==> src/rtl/pc_pkg.sv <==
// Shared state type and width helpers for the program-counter sequencer.
// The extra carry bit lets the end-of-program test see an overflowing increment.
package pc_pkg;

  typedef enum logic [1:0] {
    PC_IDLE,
    PC_RUN,
    PC_DONE
  } pc_state_t;

  localparam int PC_CARRY_BITS = 1;

  function automatic int pc_ext_width(input int width);
    return width + PC_CARRY_BITS;
  endfunction

endpackage

==> src/rtl/pc_next_calc.sv <==
// Combinational next-PC selection while running: halt > branch > stall > increment.
// Also flags clamped branch targets and increments that run past the program bound.
module pc_next_calc
  import pc_pkg::*;
#(
  parameter int WIDTH     = 8,
  parameter int STEP      = 1,
  parameter int RESET_VEC = 0,
  parameter int PROG_LAST = 15,
  parameter int WRAP_EN   = 0
) (
  input  logic [WIDTH-1:0] pc_cur,
  input  logic             br_valid,
  input  logic [WIDTH-1:0] br_target,
  input  logic             stall,
  input  logic             halt,
  output logic [WIDTH-1:0] pc_next,
  output logic             clamp,
  output logic             end_of_prog
);

  localparam int               EXT_W    = pc_ext_width(WIDTH);
  localparam logic [EXT_W-1:0] LAST_EXT = EXT_W'(PROG_LAST);
  localparam logic [EXT_W-1:0] STEP_EXT = EXT_W'(STEP);
  localparam logic [WIDTH-1:0] LAST_PC  = WIDTH'(PROG_LAST);
  localparam logic [WIDTH-1:0] RESET_PC = WIDTH'(RESET_VEC);

  logic [EXT_W-1:0] pc_inc;

  // Widened add so a carry out of WIDTH bits still compares as past the bound.
  assign pc_inc = {1'b0, pc_cur} + STEP_EXT;

  always_comb begin
    pc_next     = pc_cur;
    clamp       = 1'b0;
    end_of_prog = 1'b0;
    if (!halt) begin
      if (br_valid) begin
        if (br_target > LAST_PC) begin
          pc_next = LAST_PC;
          clamp   = 1'b1;
        end else begin
          pc_next = br_target;
        end
      end else if (!stall) begin
        if (pc_inc <= LAST_EXT) begin
          pc_next = pc_inc[WIDTH-1:0];
        end else begin
          end_of_prog = 1'b1;
          pc_next     = (WRAP_EN != 0) ? RESET_PC : pc_cur;
        end
      end
    end
  end

endmodule

==> src/rtl/pc_sequencer.sv <==
// Program-counter sequencer: IDLE/RUN/DONE control around pc_next_calc.
// Every output comes straight from a flop, so inputs never reach outputs combinationally.
module pc_sequencer
  import pc_pkg::*;
#(
  parameter int WIDTH     = 8,
  parameter int STEP      = 1,
  parameter int RESET_VEC = 0,
  parameter int PROG_LAST = 15,
  parameter int WRAP_EN   = 0
) (
  input  logic             clk,
  input  logic             rst,
  input  logic             start,
  input  logic             stall,
  input  logic             br_valid,
  input  logic [WIDTH-1:0] br_target,
  input  logic             halt,
  output logic [WIDTH-1:0] pc_out,
  output logic             pc_valid,
  output logic             done,
  output logic             oob_err
);

  localparam logic [WIDTH-1:0] RESET_PC = WIDTH'(RESET_VEC);

  pc_state_t        state_q, state_d;
  logic [WIDTH-1:0] pc_q, pc_d;
  logic             pc_valid_q, pc_valid_d;
  logic             done_q, done_d;
  logic             oob_err_q, oob_err_d;

  logic [WIDTH-1:0] pc_next;
  logic             clamp;
  logic             end_of_prog;

  pc_next_calc #(
    .WIDTH    (WIDTH),
    .STEP     (STEP),
    .RESET_VEC(RESET_VEC),
    .PROG_LAST(PROG_LAST),
    .WRAP_EN  (WRAP_EN)
  ) u_next_calc (
    .pc_cur     (pc_q),
    .br_valid   (br_valid),
    .br_target  (br_target),
    .stall      (stall),
    .halt       (halt),
    .pc_next    (pc_next),
    .clamp      (clamp),
    .end_of_prog(end_of_prog)
  );

  always_comb begin
    state_d    = state_q;
    pc_d       = pc_q;
    pc_valid_d = pc_valid_q;
    done_d     = done_q;
    oob_err_d  = 1'b0;
    case (state_q)
      PC_IDLE: begin
        pc_d       = RESET_PC;
        pc_valid_d = 1'b0;
        done_d     = 1'b0;
        if (start) begin
          state_d    = PC_RUN;
          pc_valid_d = 1'b1;
        end
      end
      PC_RUN: begin
        // A non-wrapping program that runs off the end parks on its last PC.
        if (halt || (end_of_prog && (WRAP_EN == 0))) begin
          state_d    = PC_DONE;
          pc_valid_d = 1'b0;
          done_d     = 1'b1;
        end else begin
          pc_d       = pc_next;
          pc_valid_d = 1'b1;
          done_d     = 1'b0;
          oob_err_d  = clamp;
        end
      end
      PC_DONE: begin
        if (start) begin
          state_d    = PC_RUN;
          pc_d       = RESET_PC;
          pc_valid_d = 1'b1;
          done_d     = 1'b0;
        end
      end
      default: begin
        state_d    = PC_IDLE;
        pc_d       = RESET_PC;
        pc_valid_d = 1'b0;
        done_d     = 1'b0;
      end
    endcase
  end

  always_ff @(posedge clk) begin
    if (!rst) begin
      state_q    <= PC_IDLE;
      pc_q       <= RESET_PC;
      pc_valid_q <= 1'b0;
      done_q     <= 1'b0;
      oob_err_q  <= 1'b0;
    end else begin
      state_q    <= state_d;
      pc_q       <= pc_d;
      pc_valid_q <= pc_valid_d;
      done_q     <= done_d;
      oob_err_q  <= oob_err_d;
    end
  end

  assign pc_out   = pc_q;
  assign pc_valid = pc_valid_q;
  assign done     = done_q;
  assign oob_err  = oob_err_q;

endmodule

==> config.mk <==
export PLATFORM = asap7
export DESIGN_NAME = pc_sequencer
export DESIGN_NICKNAME = d
export VERILOG_FILES = /design/src/rtl/pc_pkg.sv /design/src/rtl/pc_next_calc.sv /design/src/rtl/pc_sequencer.sv
export SDC_FILE = /design/constraint.sdc
export NUM_CORES = 1
export LEC_CHECK = 0
export ABC_AREA = 1
export BUFFER_PORTS_ARGS = -buffer_cell BUFx2_ASAP7_75t_R
export CORE_ASPECT_RATIO = 1.2
export CORE_MARGIN = 1
export CORE_UTILIZATION = 56
export CORNER = TC
export CTS_CLUSTER_DIAMETER = 15
export DETAILED_ROUTE_END_ITERATION = 8
export PLACE_DENSITY = 0.94
export SKIP_LAST_GASP = 1
export SYNTH_ARGS = -nofsm -noshare
export SYNTH_HDL_FRONTEND = slang
export SYNTH_SLANG_ARGS = --single-unit
==> constraint.sdc <==
# times in ps, capacitances in fF
create_clock -name clk -period 760 [get_ports clk]
set_input_delay 152 -clock clk [delete_from_list [all_inputs] [get_ports clk]]
set_output_delay 152 -clock clk [all_outputs]
set_load 2 [all_outputs]
==> Word-level counts from Yosys, hierarchy flattened <==
Index checks and enable logic that the tools add are counted.
{ "totals": {"ff_bits": 13, "latchBits": 0, "ramBits": 0, "romBits": 0, "in_bits": 14, "output_inout_bits": 11, "elab_cells": 49, "memories": 0} }
{ "classes": {"n_addsub": 1, "n_mul": 0, "n_div": 0, "magnitude_cmp": 2, "n_eq_ne": 9, "n_shift": 0, "muxes": 23, "bitwise_logic": 3, "n_reduce_logical": 6} }
{ "op_table": {"columns": ["cell", "count"], "rows": [
  ["2-to-1 mux 8 bit", 7],
  ["one-hot mux 8 bit (2 select lines)", 1],
  ["2-to-1 mux 1 bit", 10],
  ["adder 8 x 1 -> 9 bit, second input constant", 1],
  ["less-or-equal comparator 9 x 4 -> 1 bit, second input constant", 1],
  ["greater-than comparator 8 x 4 -> 1 bit, second input constant", 1],
  ["!= test 2 bit, second input constant", 4],
  ["AND reduction 5 bit", 1],
  ["OR reduction 5 bit", 1],
  ["2-to-1 mux 2 bit", 2],
  ["one-hot mux 2 bit (2 select lines)", 1],
  ["!= test 3 x 2 -> 1 bit, second input constant", 1],
  ["!= test 3 bit, second input constant", 1],
  ["inverter 1 bit", 3],
  ["one-hot mux 1 bit (3 select lines)", 1],
  ["equality test 2 x 1 -> 1 bit, second input constant", 1],
  ["equality test 2 bit, second input constant", 1],
  ["logical NOT 2 bit", 1],
  ["!= test 2 x 1 -> 1 bit, second input constant", 1],
  ["one-hot mux 1 bit (2 select lines)", 1],
  ["AND reduction 2 bit", 1],
  ["OR reduction 2 bit", 1],
  ["logical OR 1 bit", 1]
]} }

==> Longest topological paths before layout <==
Gate-level depths: netlist of run 1.
{ "depth": {"word_depth": 9, "depth_mapped": 8, "mapped_depth_nobuf": 7} }

==> Hierarchy <==
Synthesis of run 1 repeated with hierarchy kept, for this count alone.
{ "unflattened": {"hier_cells": 118, "area_unflattened_um2": 14.740} }
{ "by_module_without_submodules": {"columns": ["module", "n_inst", "cells_each", "area_each_um2", "seq_area_each_um2"], "rows": [
  ["pc_sequencer", 1, 66, 9.390, 3.791],
  ["pc_next_calc", 1, 52, 5.351, 0.000]
]} }

==> Worst setup path before layout of run 1 <==
OpenSTA, ideal clock, no wires.
{ "synth_path": {"kind": "in2reg", "start": "input br_valid", "end": "register pc_q[0], in the netlist pc_out[0]", "setup_ps": 8.6, "t_arrival_ps": 322.1, "required_ps": 751.4, "slack_ps": 429.4, "stages": 8, "n_path_buf": 1, "cell_sequence": "BUFx3 -> INVx1 -> NAND2x1 -> AOI21x1 -> OAI21x1 -> INVx4 -> OAI21x1 -> AOI21x1"} }
{ "synth_between": {"elab_chain_cells": 5, "elab_cells_between_ends": 11, "cone_classes": "3 x eq/ne; 6 x mux; 2 x reduce/logical"} }
{ "synth_rtl": {"columns": ["item", "line", "rtl"], "rows": [
  ["from (decl)", "pc_sequencer.sv:16", "input logic br_valid,"],
  ["2-to-1 mux 1 bit", "pc_next_calc.sv:38", "if (br_valid) begin"],
  ["2-to-1 mux 1 bit", "pc_next_calc.sv:37", "if (!halt) begin"],
  ["logical OR 1 bit", "pc_sequencer.sv:72", "if (halt || (end_of_prog && (WRAP_EN == 0))) begin"],
  ["!= test 2 bit (no line)", null, null],
  ["AND reduction 5 bit (no line)", null, null],
  ["to (signal assigned)", "pc_sequencer.sv:109", "pc_q <= pc_d;"],
  ["to (decl)", "pc_sequencer.sv:28", "logic [WIDTH-1:0] pc_q, pc_d;"]
]} }
Several ways; a longest one is shown, not always the timed one. The select of a mux whose other input is x is not followed.
A chain may end at the register's enable or synchronous reset.

==> Final worst setup path of run 1 <==
{ "layout_path": {"start": "register pc_q[0], in the netlist pc_out[0]", "end": "output pc_out[0]"} }
{ "layout_lines": {"columns": ["item", "line", "rtl"], "rows": [
  ["to (decl)", "pc_sequencer.sv:19", "output logic [WIDTH-1:0] pc_out,"]
]} }
No word-level cell between the ends.

==> impl_metrics.tcl, run 1 <==
set metrics [dict create \
    slew_headroom_pct 64.8 \
    layout-drive-gt1-share_pct 30.1 \
    ant_nets 0 \
    rsz0062_at_grt "false" \
    setup_tns_ps 0 \
    total_power_mw 0.0419 \
    cts_num_sinks 13 \
    skew_ps 4.17 \
    nNetsFinal 138 \
    yosysSeqAreaShare_pct 32.4 \
    postCtsSetupRepairBufs 0 \
    peakVddDrop_uv 1150 \
    hold_viol_final 0 \
    status "complete, no violations" \
    maxSlewViolCount 0 \
    drv_cap 0 \
    synthToLayoutAreaGrowth_pct 25.7 \
    post_dp_cell_area_um2 14.4 \
    slowest_stage "DFFHQNx1" \
    cts_buffer_depth 2 \
    detail_route.iter0.violations 2 \
    hp-start "pc_out[4]" \
    cts_tree "built" \
    crit_required_ps 608 \
    vias_per_cell 5.66 \
    cp_max_fo 4 \
    worstPathCellList "INVx1, BUFx2" \
    initial_utilization_pct 58.7 \
    p_switching_mw 0.0123 \
    power_frac_comb_pct 20.5 \
    antennaDiodeCount 0 \
    cell_internal_pwr_mw 0.0296 \
    clkTransAtPathRegs_ps 25 \
    cts_hold_buffers 0 \
    postLayoutCellArea_um2 14.7 \
    core_area_um2 19.9 \
    regToRegStartpoint "pc_out[0]" \
    worst_r2r_path_depth 7 \
    min-delay-path-class "flip-flop to flip-flop" \
    synthArstFlopShare_pct 0 \
    portBuffers 24 \
    cts_resized 0 \
    synth_area_leaders "DFFHQNx1 (32%), OAI21x1 (12%), AOI21x1 (11%)" \
    ys_top_cells_by_count "INVx1 (20), DFFHQNx1 (13), OAI21x1 (12), AOI21x1 (11)" \
    timing.hold.ws_ps 57.7 \
    ys.flop_type "DFFHQNx1" \
    r2r_end "pc_out[1]" \
    grt_pass1_wl_um 369 \
    ys_types 20 \
    period_minus_slack_ps 321 \
    synth_seq_cells 13 \
    seq_power_share_pct 51.5 \
    finalCritPeriodShare_pct 42.2 \
    cts_buffers 3 \
    syn_area_per_cell_um2 0.122 \
    fp-row-count 18 \
    fmax_mhz 3120 \
    via_count 900 \
    dieArea_um2 43.3 \
    synth_most_common_cell "INVx1" \
    seqCellArea_um2 3.79 \
    path_buf_inv 2 \
    grt_pass1_vias 946 \
    end_kind "output pin" \
    worst-setup-path-type "flip-flop to output pin" \
    syn-cell-area_um2 11.7 \
    synth_top_area_share_pct 32.4 \
    syn_nets 110 \
    slowest_delay_ps 72 \
    hold_depth 1 \
    hpwl_um 185 \
    static-leakage-power_nw 11.8 \
    yosys_warnings 1 \
    die_x_um 6.17 \
    multi_input_area_um2 6.81 \
    hold_end "pc_out[4]" \
    gp_congestion 0.484 \
    ios 25 \
    drcViolationCount 0 \
    synth_top_area_cell "DFFHQNx1" \
    cp_top_family "flip-flops" \
    grt_overflow 0 \
    regToRegSetupSlack_ps 486 \
    htreeDepth 1 \
    startpoint "pc_out[0]" \
    p_clk_share_pct 28.1 \
    routed_wirelength_um 212 \
    syn_inst 96 \
    fp.dieH_um 7.01 \
    switching_share_pct 29.4 \
    crit_arrival_ps 169 \
    powerDensity_nw_per_um2 2850 \
    wl_per_cell_um 1.33 \
    firstDrtPassIters 2 \
    clock-root-buffer "BUFx2" \
    grt_max_degree 11 \
    cp-start-kind "flip-flop" \
    clk_latency_ps 42 \
    grt_usage_pct 6.80 \
    finalSetupViolCount 0 \
    worst_pin_slew_ps 113 \
    fillers 113 \
]
## layout make-up
type / instances / area share, %
inverter: 22 / 6.94
tap: 36 / 7.14
sequential: 13 / 25.8
timing repair buffer: 24 / 11.9
multi-input combinational: 60 / 46.3
clock buffer: 4 / 1.98
## worst max-delay path by stage
stage	to	slack [ps]	depth (start not counted)
after CTS	pc_out[0]	440	2
after global routing	pc_out[0]	435	2
final	pc_out[0]	439	2
after detailed placement	pc_out[3]	409	8
after floorplan	pc_out[0]	429	8
after global placement	pc_out[1]	414	8
## power by group through the flow
stage	logic, mW	clock network [mW]	registers, mW
after floorplan	0.00620	0	0.0224
after global placement	0.00848	0	0.0224
after detailed placement	0.00860	0	0.0224
after CTS	0.00863	0.0118	0.0216
after global routing	0.00904	0.0124	0.0216
final	0.00859	0.0118	0.0216
## kinds of logic (layout without fill, tap and decap cells)
| group | Yosys count | in the layout | synth area share (%) |
|---|---|---|---|
| AO/OA/AOI/OAI | 31 | 31 | 32.6 |
| AND/OR/NAND/NOR | 29 | 29 | 25.5 |
| buffers and inverters | 23 | 50 | 9.46 |
| flip-flops | 13 | 13 | 32.4 |
## per-layer routing
metal	track usage (%)	wire length, um	vias up
M4	3.20	18	15
M3	14.3	111	43
M7	0	0	-
M6	0	0	0
M5	3.24	12	0
M1	-	-	366
M2	12.4	68	476
## metrics by stage
| stage | worst slack, ps | instances | utilization [%] |
|---|---|---|---|
| 6_report | 439 | 159 | 73.8 |
| 5_1_grt | 435 | 159 | 73.8 |
| 4_1_cts | 440 | 159 | 73.8 |
| 3_5_place_dp | 409 | 155 | 72.3 |
| 3_3_place_gp | 414 | 155 | 72.3 |
| 2_1_floorplan | 429 | 96 | - |
## worst register-to-register path: stages (launching register included)
cell	delay (ps)
DFFHQNx1	73
NOR2x2	30
AOI21x1	30
AOI21x1	20
OAI21x1	57
INVx4	28
OAI21x1	20
AOI21x1	11
## layout by cell type, fill, tap and decap left out, drive strengths merged
cell type and instances:
OA21 2, AND3 4, AOI22 1, OR3 1, NAND3 5, AND4 1
BUF 28, DFFHQN 13, INV 22, AND2 3, NAND2 7, OAI21 12
AO21 1, AOI211 4, NOR2 8, AOI21 11
## flip-flops by register name, indices dropped and copies added (netlist names)
register and count:
pc_valid 1, state_q 2, oob_err 1, done 1
pc_out 8
Power figures use the tool's default switching activity.
==> run 2: changes to the inputs <==
--- a/config.mk
+++ b/config.mk
@@ -9,11 +9,11 @@
 export BUFFER_PORTS_ARGS = -buffer_cell BUFx2_ASAP7_75t_R
 export CORE_ASPECT_RATIO = 1.2
 export CORE_MARGIN = 1
-export CORE_UTILIZATION = 56
+export CORE_UTILIZATION = 47
 export CORNER = TC
 export CTS_CLUSTER_DIAMETER = 15
 export DETAILED_ROUTE_END_ITERATION = 8
-export PLACE_DENSITY = 0.94
+export PLACE_DENSITY = 0.85
 export SKIP_LAST_GASP = 1
 export SYNTH_ARGS = -nofsm -noshare
 export SYNTH_HDL_FRONTEND = slang
==> constraint.sdc (replaced) <==
# times in ps, capacitances in fF
create_clock -name clk -period 260 [get_ports clk]
set_input_delay 52 -clock clk [delete_from_list [all_inputs] [get_ports clk]]
set_output_delay 52 -clock clk [all_outputs]
set_load 2 [all_outputs]
==> impl_metrics.tcl, run 2 (synthesized netlist as in run 1, its figures left out) <==
set metrics [dict create \
    period_minus_slack_ps 241 \
    cpMostUsedCell "AOI21x1" \
    cts_buffer_depth 2 \
    crit_required_ps 295 \
    largest_reg_flops 8 \
    antennaDiodeCount 0 \
    grt_max_degree 11 \
    end_kind "flip-flop" \
    slowest_delay_ps 68 \
    postCtsSetupRepairBufs 0 \
    clock-root-buffer "BUFx2" \
    slowest_stage "DFFHQNx1" \
    fp-row-count 19 \
    cts_hold_buffers 0 \
    die_x_um 6.56 \
    powerDensity_nw_per_um2 8200 \
    ios 25 \
    fmax_mhz 4150 \
    grt_pass1_vias 856 \
    drcViolationCount 0 \
    worst_r2r_path_depth 6 \
    hpwl_um 183 \
    worstPathCellList "NOR2x2, AOI21x1, AOI21x1, OAI21x1, BUFx3, AOI211x1" \
    via_count 892 \
    postLayoutCellArea_um2 15.1 \
    grt_usage_pct 5.75 \
    timing.hold.ws_ps 30.5 \
    min-delay-path-class "primary input to flip-flop" \
    cp-start-kind "flip-flop" \
    detail_route.iter0.violations 19 \
    status "complete, no violations" \
    layout-drive-gt1-share_pct 32.3 \
    final_common_cell "BUFx2" \
    cts_buffers 3 \
    setup_tns_ps 0 \
    clkTransAtPathRegs_ps 25 \
    nNetsFinal 142 \
    rsz0062_at_grt "false" \
    post_dp_cell_area_um2 14.8 \
    peakVddDrop_uv 3240 \
    drv_cap 0 \
    gp_congestion 0.458 \
    cts_resized 0 \
    cp_max_fo 6 \
    worst_pin_slew_ps 116 \
    initial_utilization_pct 50.9 \
    cts_num_sinks 13 \
    skew_ps 3.31 \
    static-leakage-power_nw 12.4 \
    dieArea_um2 49.0 \
    crit_arrival_ps 275 \
    regToRegSetupSlack_ps 19 \
    grt_overflow 0 \
    layout_setup_ws_ps 19.2 \
    routed_wirelength_um 214 \
    htreeDepth 1 \
    cts_tree "built" \
    layout.cells.most_common_list "BUFx2 (28), INVx1 (20), DFFHQNx1 (13)" \
    fp.dieH_um 7.47 \
    grt_pass1_wl_um 357 \
    maxSlewViolCount 0 \
    vias_per_cell 5.41 \
    dp_slack_ps 28.5 \
    wl_per_cell_um 1.30 \
    ant_nets 0 \
    core_area_um2 23.0 \
    portBuffers 24 \
    hold_viol_final 0 \
    finalSetupViolCount 0 \
    finalCritPeriodShare_pct 92.6 \
    worst-setup-path-type "flip-flop to flip-flop" \
    clk_latency_ps 42 \
    firstDrtPassIters 3 \
    fin_util_pct 65.8 \
    synthToLayoutAreaGrowth_pct 29.1 \
    slew_headroom_pct 63.7 \
    hold_depth 2 \
]
run 2: critical path, delay by kind of cell (launching register included):
kind	cells	cell delay, ps
compound gates	4	109
flops	1	68
buf+inv	1	37
simple gates	1	17
run 2: worst paths after layout:
kind                                   end      start
worst min-delay path            state_q[1]        rst
worst min register to register   pc_out[4]  pc_out[4]
worst max register to register   pc_out[5]  pc_out[1]
worst max-delay path             pc_out[5]  pc_out[1]
run 2: cell type report:
| cell class | instances | area, um^2 |
|---|---|---|
| fillers | 130 | 7.87 |
| flip-flops and latches | 13 | 3.79 |
| inverters | 22 | 1.02 |
| repair buffers | 28 | 2.10 |
| well taps | 38 | 1.11 |
| clock buffers | 4 | 0.292 |
| multi-input cells | 60 | 6.81 |
run 2: where the power goes:
group	leakage (nW)	switching [mW]	internal, mW	total [mW]
Sequential	2.88	0.00157	0.0614	0.0629
Clock	0.273	0.0190	0.0156	0.0346
Combinational	9.28	0.0161	0.0104	0.0265
Total	12.4	0.0367	0.0874	0.124
run 2: metrics by stage:
step,std cells,power (mW)
after floorplan,96,0.0835
after CTS,165,0.124
after global routing,165,0.127
final,165,0.124
after detailed placement,161,0.0919
after global placement,161,0.0915
run 2: routing by layer:
layer | global-route usage, % | up-vias | routed length [um]
M3 | 11.4 | 44 | 103
M4 | 2.70 | 15 | 20
M6 | 0 | 0 | 0
M5 | 2.62 | 0 | 12
M7 | 0 | - | 0
M2 | 11.4 | 459 | 78
M1 | - | 374 | -
